==> config.mk <==
export PLATFORM = ihp-sg13g2
export DESIGN_NAME = prbs_burst_ctrl
export DESIGN_NICKNAME = d
export VERILOG_FILES = /design/src/rtl/prbs_pkg.sv /design/src/rtl/prbs31_core.sv /design/src/rtl/prbs_burst_ctrl.sv
export SDC_FILE = /design/constraint.sdc
export NUM_CORES = 1
export LEC_CHECK = 0
export ABC_AREA = 0
export BUFFER_PORTS_ARGS = -buffer_cell sg13g2_buf_2
export CORE_MARGIN = 20
export CORE_UTILIZATION = 36
export CTS_BUF_LIST = sg13g2_buf_4 sg13g2_buf_8 sg13g2_buf_16
export DETAILED_ROUTE_END_ITERATION = 6
export GPL_TIMING_DRIVEN = 0
export PLACE_DENSITY = 0.55
export SLEW_MARGIN = 15
export SYNTH_ARGS = -nofsm -noshare
export SYNTH_HDL_FRONTEND = slang
export SYNTH_SLANG_ARGS = --single-unit
export TNS_END_PERCENT = 1
==> constraint.sdc <==
create_clock -name clk -period 3.39 [get_ports clk]
set_clock_uncertainty 0.05 [all_clocks]
set_input_delay 0 -clock clk [delete_from_list [all_inputs] [get_ports clk]]
set_output_delay 0 -clock clk [all_outputs]
set_load 0.05 [all_outputs]
==> src/rtl/prbs_pkg.sv <==
// Shared opcodes, FSM state type and default geometry for the PRBS burst controller.
package prbs_pkg;

   localparam logic [1:0] OP_SEED  = 2'b00;
   localparam logic [1:0] OP_LEN   = 2'b01;
   localparam logic [1:0] OP_START = 2'b10;
   localparam logic [1:0] OP_ABORT = 2'b11;

   localparam int unsigned LFSR_W_DEF = 31;
   localparam int unsigned TAP_A_DEF  = 30;
   localparam int unsigned TAP_B_DEF  = 27;
   localparam int unsigned LEN_W_DEF  = 16;

   typedef enum logic [1:0] {
      IDLE = 2'd0,
      RUN  = 2'd1,
      DONE = 2'd2
   } state_t;

endpackage

==> src/rtl/prbs31_core.sv <==
// Fibonacci LFSR register: shift-left, feedback of the two taps into bit 0.
module prbs31_core
   import prbs_pkg::*;
#(
   parameter int unsigned W     = LFSR_W_DEF,
   parameter int unsigned TAP_A = TAP_A_DEF,
   parameter int unsigned TAP_B = TAP_B_DEF
) (
   input  logic         clk,
   input  logic         rst_n,
   input  logic         load,
   input  logic [W-1:0] load_val,
   input  logic         step,
   output logic [W-1:0] lfsr
);

   logic [W-1:0] lfsr_q;

   // LFSR state: load has priority over step, otherwise hold
   always_ff @(posedge clk) begin
      if (!rst_n) begin
         lfsr_q <= W'(1);
      end else if (load) begin
         lfsr_q <= load_val;
      end else if (step) begin
         lfsr_q <= {lfsr_q[W-2:0], lfsr_q[TAP_A] ^ lfsr_q[TAP_B]};
      end
   end

   assign lfsr = lfsr_q;

endmodule

==> src/rtl/prbs_burst_ctrl.sv <==
// Command-driven burst controller sequencing a PRBS31 LFSR datapath.
module prbs_burst_ctrl
   import prbs_pkg::*;
#(
   parameter int unsigned LFSR_W = LFSR_W_DEF,
   parameter int unsigned TAP_A  = TAP_A_DEF,
   parameter int unsigned TAP_B  = TAP_B_DEF,
   parameter int unsigned LEN_W  = LEN_W_DEF
) (
   input  logic       clk,
   input  logic       rst_n,
   input  logic       cmd_valid,
   output logic       cmd_ready,
   input  logic [1:0] cmd_op,
   input  logic [7:0] cmd_data,
   output logic       bit_out,
   output logic       bit_valid,
   output logic       busy,
   output logic       done,
   output logic       err
);

   // Masking the whole state keeps every LFSR bit referenced; it reduces to lfsr[TAP_A].
   localparam logic [LFSR_W-1:0] TAP_MASK = LFSR_W'(1) << TAP_A;

   state_t            state_q, state_n;
   logic [LFSR_W-1:0] seed_q;
   logic [LFSR_W-1:0] lfsr;
   logic [LEN_W-1:0]  len_q, remaining_q;
   logic              load, step, seed_we, len_we, err_n;
   logic              err_q, ready_q;

   prbs31_core #(
      .W     (LFSR_W),
      .TAP_A (TAP_A),
      .TAP_B (TAP_B)
   ) u_core (
      .clk      (clk),
      .rst_n    (rst_n),
      .load     (load),
      .load_val (seed_q),
      .step     (step),
      .lfsr     (lfsr)
   );

   // State register
   always_ff @(posedge clk) begin
      if (!rst_n) begin
         state_q <= IDLE;
      end else begin
         state_q <= state_n;
      end
   end

   // Next-state and command decode; abort in RUN wins over the final step
   always_comb begin
      state_n = state_q;
      load    = 1'b0;
      step    = 1'b0;
      seed_we = 1'b0;
      len_we  = 1'b0;
      err_n   = 1'b0;
      case (state_q)
         RUN: begin
            if (cmd_valid && (cmd_op == OP_ABORT)) begin
               state_n = IDLE;
            end else begin
               step  = 1'b1;
               err_n = cmd_valid;
               if (remaining_q == LEN_W'(1)) begin
                  state_n = DONE;
               end
            end
         end
         default: begin
            state_n = IDLE;
            if (cmd_valid) begin
               case (cmd_op)
                  OP_SEED: seed_we = 1'b1;
                  OP_LEN:  len_we  = 1'b1;
                  OP_START: begin
                     if (seed_q == '0) begin
                        err_n = 1'b1;
                     end else begin
                        load    = 1'b1;
                        state_n = (len_q == '0) ? DONE : RUN;
                     end
                  end
                  default: ;
               endcase
            end
         end
      endcase
   end

   // Seed/length shift registers, remaining counter, registered strobes
   always_ff @(posedge clk) begin
      if (!rst_n) begin
         seed_q      <= LFSR_W'(1);
         len_q       <= '0;
         remaining_q <= '0;
         err_q       <= 1'b0;
         ready_q     <= 1'b0;
      end else begin
         ready_q <= 1'b1;
         err_q   <= err_n;
         if (seed_we) begin
            seed_q <= {seed_q[LFSR_W-9:0], cmd_data};
         end
         if (len_we) begin
            len_q <= {len_q[LEN_W-9:0], cmd_data};
         end
         if (load) begin
            remaining_q <= len_q;
         end else if (step) begin
            remaining_q <= remaining_q - LEN_W'(1);
         end
      end
   end

   // Output decode from registered state only
   always_comb begin
      busy      = (state_q == RUN);
      bit_valid = busy;
      done      = (state_q == DONE);
      err       = err_q;
      cmd_ready = ready_q;
      bit_out   = busy & (|(lfsr & TAP_MASK));
   end

endmodule

==> flow_summary_export.csv, run 1 <==
group,metric,value,unit
yosys,synth_top_area_cell,"dfrbpq_1",
timing,setup_tns,0,ns
floorplan,die_area,0.0381,sq mm
final_layout,fillers,1397,
drt,wl_metal4,150,microns
timing,tightest_slew,0.275,ns
placed_design,hpwlAfterDp,13400,microns
yosys,synthTopCellsByArea,"dfrbpq_1 (55%), a21oi_1 (8.4%), nand3_1 (4.8%), a22oi_1 (4.6%), mux2_1 (3.4%)",
cts,cts-root-buf,"buf_8",
timing,fanout_violations,1,
drt,avgRoutedWirePerCell,25.8,microns
setup_path,critPathBufInv,5,
timing,rsz0062_at_grt,"no",
drt,drc,0,
setup_path,cp_num_cells,11,
yosys,avgSynthCellArea,17.7,sq um
timing,setup_viol_count_final,0,
setup_path,cp_slowest_cell,"buf_1",
final_layout,drive_above_1_share,8.85,%
global_route,grt_pass1_vias,4175,
final_layout,finalNonFillerCells,678,
drt,viasPerCell,5.79,
power_and_ir_drop,vdd.ir_drop.worst,2.99,mV
setup_path,worstSetupStartpointType,"flop",
drt,route.metal3.wl,8370,microns
timing,drv_slew,0,
setup_path,critPathMaxStageDelay,0.23,ns
placed_design,dpl.cell_count,637,
setup_path,path_class,"reg2reg",
placed_design,place_ws,1.60,ns
final_layout,final_cell_mix,"dfrbpq_1 (98), tiehi (98), a21oi_1 (80)",
drt,via_count,3924,
yosys,yosysSeqAreaShare,55.5,%
cts,cts_max_level,4,
cts,cts_buffer_depth,2,
final_layout,area_growth,24.3,%
global_route,grt_usage,6.42,%
power_and_ir_drop,cellLeakagePower,843,nW
job,maxCapViolCount,0,
floorplan,core_area,0.0234,sq mm
yosys,yosys.area.top_type_share,55.5,%
drt,drtIter0Drc,174,
timing,fmax,0.568,GHz
timing,final.min_clock_period,1.76,ns
power_and_ir_drop,power.density,264,mW/mm^2
cts,cts_setup_buffers,0,
floorplan,initial_core_util,37.0,%
drt,drt-total-wl,17500,microns
drt,dr.pass1.iters,4,
global_route,grt_pass1_wl,27900,microns
final_layout,antenna_cells,0,
drt,wl_metal2,8980,microns
floorplan,ios,19,
floorplan,chipHeight,195,microns
setup_path,crit_path_cell_trace,"nand2b_2, nand2_1, nor3_1, buf_8, buf_1, and2_1, buf_8, buf_16, buf_1, a21oi_1, a21oi_1",
placed_design,portBuffers,18,
final_layout,fin_nets,679,
floorplan,num_rows,40,
power_and_ir_drop,power,2.84,mW
setup_path,rr_worst_depth,11,
timing,timing.hold.ws,0.127,ns
setup_path,path_delay_family,"buffers and inverters",
floorplan,dieWidth,195,microns
timing,final_hold_viol_count,0,
timing,period_share,51.9,%
setup_path,critPathRequiredTime,3.51,ns
final_layout,final_area,0.0108,sq mm
setup_path,cp-end-kind,"flop",
cts,path_clk_slew,0.03,ns
hold_path,hp-class,"in2reg",
yosys,yosys_warnings,1,
cts,cts_tree,"built",
global_route,grt_overflow,0,
final_layout,fin_util,46.0,%
setup_path,crit_arrival,1.88,ns
outcome,violations,"fanout limit",
cts,clk_latency,0.30,ns
yosys,synth-seq-cells,98,
yosys,synthDistinctLibCells,33,
timing,setup_ws,1.63,ns
setup_path,critPathMaxFanout,8,
yosys,synthesis.area,0.00866,sq mm
placed_design,placed_area,0.00977,sq mm
yosys,syn_inst,488,
global_route,antenna_found_initial,0,
hold_path,hold_depth,2,
floorplan,tapCellCount,0,
cts,cts_buffers,17,
placed_design,routabilityCongestion,0.507,
global_route,grt_max_degree,17,
drt,ant_nets,0,
timing,relSlewSlack,89.0,%
outcome,status,"finished, violations left",
cts,numClockSinks,98,
==> path summary, 6_finish.rpt <==
check / from / end / slack [ns]
hold / removal: rst_n / cmd_ready / 0.13
hold reg to reg: u_core.lfsr[13] / u_core.lfsr[13] / 0.25
setup / recovery: state_q[1] / remaining_q[11] / 1.63
setup reg to reg: state_q[1] / remaining_q[11] / 1.63
==> state kept, by name, indices dropped and copies added (netlist names) <==
name	count
cmd_ready	1
state_q	2
len_q	16
remaining_q	16
u_core.lfsr	31
seed_q	31
err	1
==> power by group <==
part | switching (mW) | total, mW | internal (mW)
registers | 0.0121 | 1.60 | 1.59
logic | 0.0888 | 0.149 | 0.0602
clock network | 0.368 | 1.09 | 0.719
==> cell families after synthesis <==
family	Yosys count	synth area share (%)
other	1	0.0838
multiplexers	16	3.35
flip-flops	98	55.5
AO/OA/AOI/OAI	129	14.8
buffers and inverters	56	6.37
AND/OR/NAND/NOR	187	19.7
XOR/XNOR	1	0.168
==> per-layer routing <==
metal	track usage [%]	part of all wire (%)	up-vias
Metal1	-	-	2088
Metal5	0	0	-
Metal4	0	0.86	0
Metal2	15.1	51	1799
Metal3	11.0	48	37
==> synthesized netlist by cell type <==
cell,count
dfrbpq_1,98
a21oi_1,80
nand3_1,46
nand2_1,39
a22oi_1,37
nand2b_1,32
buf_1,30
and2_1,24
mux2_1,16
inv_1,12
nor2_1,11
nor4_1,11
buf_8,7
a221oi_1,5
nand4_1,5
a21oi_2,4
buf_2,4
nor3_1,4
nand3b_1,3
o21ai_1,3
and3_1,2
nor2_2,2
nor4_2,2
or4_1,2
buf_16,1
buf_4,1
inv_2,1
nand2_2,1
nand2b_2,1
nor2b_1,1
nor3_2,1
tiehi,1
xor2_1,1
==> layout make-up <==
type	instances	area, sq um	share of cell area [%]
Buffer	43	479	4.45
Clock inverter	14	76.2	0.708
Multi-Input combinational cell	333	3300	30.7
Inverter	13	72.6	0.674
Sequential cell	98	4800	44.6
Tie cell	98	711	6.61
Timing Repair Buffer	62	573	5.33
Clock buffer	17	749	6.96
==> what timing repair did <==
item	in CTS	in global routing
endpoints found under the hold margin	20	0
hold buffers	10	0
gates resized for setup	0	0
(Power assumes the default switching activity.)
==> inputs of run 2 (changes only) <==
==> constraint.sdc (replaced) <==
create_clock -name clk -period 1.7 [get_ports clk]
set_clock_uncertainty 0.05 [all_clocks]
set_input_delay 0 -clock clk [delete_from_list [all_inputs] [get_ports clk]]
set_output_delay 0 -clock clk [all_outputs]
set_load 0.05 [all_outputs]
==> flow_summary_export.csv, run 2 (synthesized netlist as in run 1, its figures left out) <==
group,metric,value,unit
final_layout,fin_util,46.1,%
floorplan,dieWidth,195,microns
timing,tightest_slew,0.271,ns
final_layout,antenna_cells,0,
floorplan,ios,19,
drt,viasPerCell,5.82,
setup_path,r2r_start,"seed_q[20]",
global_route,grt_usage,6.42,%
timing,fanout_violations,1,
timing,setup_tns,0,ns
job,maxCapViolCount,0,
setup_path,worstSetupStartpoint,"seed_q[20]",
drt,drt-total-wl,17500,microns
floorplan,initial_core_util,37.0,%
cts,cts_setup_buffers,0,
timing,relSlewSlack,89.2,%
drt,drc,0,
cts,cts-root-buf,"buf_8",
timing,fmax,0.635,GHz
global_route,grt_overflow,0,
floorplan,tapCellCount,0,
setup_path,crit_arrival,1.70,ns
setup_path,worstSetupStartpointType,"flop",
final_layout,drive_above_1_share,9.88,%
drt,drtIter0Drc,175,
global_route,antenna_found_initial,0,
cts,cts_max_level,4,
setup_path,cp-end-kind,"flop",
timing,period_share,92.6,%
global_route,grt_max_degree,17,
cts,path_clk_slew,0.03,ns
timing,final_hold_viol_count,0,
drt,via_count,3948,
hold_path,hp-class,"in2reg",
setup_path,worstSetupEndpoint,"remaining_q[2]",
drt,avgRoutedWirePerCell,25.8,microns
floorplan,chipHeight,195,microns
cts,clk_latency,0.30,ns
final_layout,fillers,1397,
cts,cts_buffers,17,
setup_path,reg2reg_setup_slack,0.13,ns
timing,timing.hold.ws,0.127,ns
setup_path,critPathMaxFanout,8,
placed_design,portBuffers,18,
setup_path,critPathRequiredTime,1.82,ns
floorplan,core_area,0.0234,sq mm
placed_design,routabilityCongestion,0.507,
setup_path,path_class,"reg2reg",
final_layout,fin_nets,679,
setup_path,rr_worst_depth,10,
timing,rsz0062_at_grt,"no",
global_route,grt_pass1_wl,27900,microns
drt,ant_nets,0,
timing,drv_slew,0,
final_layout,area_growth,24.5,%
floorplan,num_rows,40,
cts,cts_tree,"built",
power_and_ir_drop,cellLeakagePower,842,nW
outcome,violations,"fanout limit",
setup_path,rr_endpoint,"remaining_q[2]",
power_and_ir_drop,vdd.ir_drop.worst,5.99,mV
timing,final.min_clock_period,1.57,ns
cts,cts_buffer_depth,2,
floorplan,die_area,0.0381,sq mm
global_route,grt_pass1_vias,4175,
placed_design,hpwlAfterDp,13400,microns
cts,numClockSinks,98,
drt,dr.pass1.iters,4,
power_and_ir_drop,power.density,525,mW/mm^2
timing,setup_viol_count_final,0,
outcome,status,"finished, violations left",
final_layout,final_cell_mix,"dfrbpq_1 (98), tiehi (98), a21oi_1 (80)",
## run 2: changes by cell type in the layout (fill, tap and decap cells not counted)
cell | previous run | this run
buf_1 | 64 | 57
buf_4 | 1 | 2
buf_2 | 22 | 28
## run 2: layout make-up
cell class	instances	area, sq um	share of cell area, %
plain buffers	43	479	4.44
clock inverters	14	76.2	0.707
tie cells	98	711	6.60
flip-flops and latches	98	4800	44.5
inverters	13	72.6	0.673
repair buffers	62	591	5.49
clock buffers	17	749	6.95
multi-input cells	333	3300	30.6
## run 2: worst min-delay path by stage
stage,startpoint,endpoint,cells after the start
finish,rst_n,cmd_ready,2
global route,rst_n,cmd_ready,2
CTS,cmd_op[1],remaining_q[2],5
detailed placement,rst_n,cmd_ready,1
global placement,rst_n,cmd_ready,1
floorplan,rst_n,cmd_ready,0
## run 2: metal layers
| metal | up-vias | wire (microns) | global-route usage (%) |
|---|---|---|---|
| Metal5 | - | 9 | 0 |
| Metal4 | 4 | 171 | 0 |
| Metal3 | 40 | 8350 | 11.0 |
| Metal2 | 1816 | 8950 | 15.1 |
| Metal1 | 2088 | - | - |
## run 2: power by group
part	internal [mW]	total [mW]	switching (mW)
Combinational	0.122	0.299	0.177
Clock	1.43	2.17	0.733
Sequential	3.17	3.19	0.0244
Total	4.72	5.66	0.935
## run 2: critical path, cell delays in order (launching register included)
cell and delay, ns:
dfrbpq_1 0.21, or4_1 0.23, nor4_2 0.13, nand4_1 0.12
buf_4 0.13, and2_1 0.09, buf_8 0.08, buf_16 0.07
buf_2 0.14, a22oi_1 0.12, a21oi_1 0.07
## run 2: metrics by stage
| step | instance area [sq um] | power [mW] | worst slack (ns) | cells |
|---|---|---|---|---|
| after CTS | 10800 | 5.69 | 0.00610 | 678 |
| after global routing | 10800 | 5.82 | 0.00635 | 678 |
| final | 10800 | 5.66 | 0.126 | 678 |
| after floorplan | 9360 | 3.40 | 0.442 | 585 |
| after global placement | 9530 | 3.48 | 0.254 | 603 |
| after detailed placement | 9770 | 3.50 | -0.0857 | 637 |
## run 2: timing repair
action	CTS	global route
endpoints found under the hold margin	20	0
pin swaps	0	1
hold buffers	10	0
endpoints found under the setup margin	9	38
gates resized for setup	1	7
==> inputs of run 3 (changes only) <==
--- a/config.mk
+++ b/config.mk
@@ -12,6 +12,7 @@
 export CTS_BUF_LIST = sg13g2_buf_4 sg13g2_buf_8 sg13g2_buf_16
 export DETAILED_ROUTE_END_ITERATION = 6
 export GPL_TIMING_DRIVEN = 0
+export HOLD_SLACK_MARGIN = 0.15
 export PLACE_DENSITY = 0.55
 export SLEW_MARGIN = 15
 export SYNTH_ARGS = -nofsm -noshare
==> flow_summary_export.csv, run 3 (synthesized netlist as in run 1, its figures left out) <==
group,metric,value,unit
outcome,status,"finished, violations left",
outcome,violations,"fanout limit",
drt,via_count,3958,
placed_design,routabilityCongestion,0.507,
setup_path,crit_path_cell_trace,"or4_1, nor4_2, nand4_1, buf_4, and2_1, buf_8, buf_16, buf_2, a22oi_1, a21oi_1",
cts,clk_latency,0.30,ns
setup_path,cp-end-kind,"flop",
timing,fmax,0.634,GHz
floorplan,chipHeight,195,microns
placed_design,portBuffers,18,
timing,final_hold_viol_count,0,
global_route,antenna_found_initial,0,
placed_design,placed_area,0.00977,sq mm
floorplan,core_area,0.0234,sq mm
placed_design,place_ws,-0.0857,ns
setup_path,critPathMaxFanout,8,
final_layout,multi_input_area,0.00330,sq mm
timing,tightest_slew,0.272,ns
drt,viasPerCell,5.81,
final_layout,seqCellArea,0.00480,sq mm
cts,cts_buffers,17,
global_route,grt_max_degree,17,
timing,timing.hold.ws,0.216,ns
timing,period_share,92.8,%
floorplan,dieWidth,195,microns
timing,relSlewSlack,89.2,%
drt,drc,0,
final_layout,final_cell_mix,"dfrbpq_1 (98), tiehi (98), a21oi_1 (80)",
floorplan,num_rows,40,
cts,cts-root-buf,"buf_8",
timing,final.min_clock_period,1.58,ns
floorplan,initial_core_util,37.0,%
cts,numClockSinks,98,
cts,path_clk_slew,0.03,ns
drt,drt-total-wl,17500,microns
timing,drv_slew,0,
setup_path,cp_slowest_cell,"or4_1",
setup_path,worstSetupStartpointType,"flop",
power_and_ir_drop,power,5.66,mW
global_route,grt_pass1_wl,28000,microns
power_and_ir_drop,vdd.ir_drop.worst,6.00,mV
global_route,grt_pass1_vias,4194,
drt,route.metal3.wl,8360,microns
timing,setup_ws,0.123,ns
drt,ant_nets,0,
timing,rsz0062_at_grt,"no",
drt,drtIter0Drc,182,
drt,wl_metal4,160,microns
floorplan,die_area,0.0381,sq mm
placed_design,hpwlAfterDp,13400,microns
final_layout,fin_util,46.3,%
hold_path,hp-class,"in2reg",
drt,wl_metal2,8980,microns
global_route,grt_overflow,0,
final_layout,fin_nets,682,
drt,avgRoutedWirePerCell,25.7,microns
setup_path,critPathRequiredTime,1.82,ns
final_layout,fillers,1391,
final_layout,area_growth,25.1,%
job,maxCapViolCount,0,
setup_path,critPathMaxStageDelay,0.23,ns
final_layout,antenna_cells,0,
setup_path,path_class,"reg2reg",
floorplan,tapCellCount,0,
timing,setup_viol_count_final,0,
setup_path,crit_arrival,1.70,ns
cts,cts_buffer_depth,2,
drt,dr.pass1.iters,4,
cts,cts_tree,"built",
power_and_ir_drop,power.density,523,mW/mm^2
final_layout,drive_above_1_share,9.84,%
global_route,grt_usage,6.43,%
cts,cts_setup_buffers,0,
timing,fanout_violations,1,
power_and_ir_drop,cellLeakagePower,840,nW
final_layout,final_area,0.0108,sq mm
floorplan,ios,19,
cts,cts_max_level,4,
[run 3: power breakdown]
group          internal (mW)  switching [mW]
Sequential              3.17          0.0245
Combinational          0.126           0.179
Clock                   1.43           0.731
[run 3: timing repair]
| item | CTS | global route |
|---|---|---|
| gates resized for setup | 1 | 7 |
| setup endpoints to repair | 9 | 38 |
| pin swaps | 0 | 1 |
| hold buffers | 13 | 0 |
| hold endpoints to repair | 31 | 0 |
[run 3: path summary, 6_finish.rpt]
check / from / end / slack (ns) / depth (start not counted)
max reg2reg: seed_q[21] / remaining_q[2] / 0.12 / 10
max: seed_q[21] / remaining_q[2] / 0.12 / 10
min: cmd_data[2] / seed_q[2] / 0.22 / 4
min reg2reg: u_core.lfsr[13] / u_core.lfsr[13] / 0.25 / 2
[run 3: layout make-up]
cell class                 instances  share of cell area, %
buffer                            43                   4.42
clock buffer                      17                   6.92
clock inverter                    14                  0.704
inverter                          13                  0.670
multi-input combinational        333                   30.5
sequential                        98                   44.3
tie                               98                   6.57
timing repair buffer              65                   5.91
[run 3: stage by stage]
stage	TNS, ns	cells
6_report	0	681
5_1_grt	0	681
4_1_cts	0	681
3_5_place_dp	-0.546	637
3_3_place_gp	0	603
2_1_floorplan	0	585
[run 3: metal layers]
layer	track usage, %	vias to the layer above	share of wire (%)
Metal1	-	2091	-
Metal2	15.1	1813	51
Metal3	11.1	50	48
Metal4	0	4	0.91
Metal5	0	-	0.17
[run 3: worst max-delay path: cells and delay by family (launching register included)]
family,cells,cell delay (ns)
AO/OA/AOI/OAI,2,0.19
buffers and inverters,4,0.43
flip-flops,1,0.21
AND/OR/NAND/NOR,4,0.57
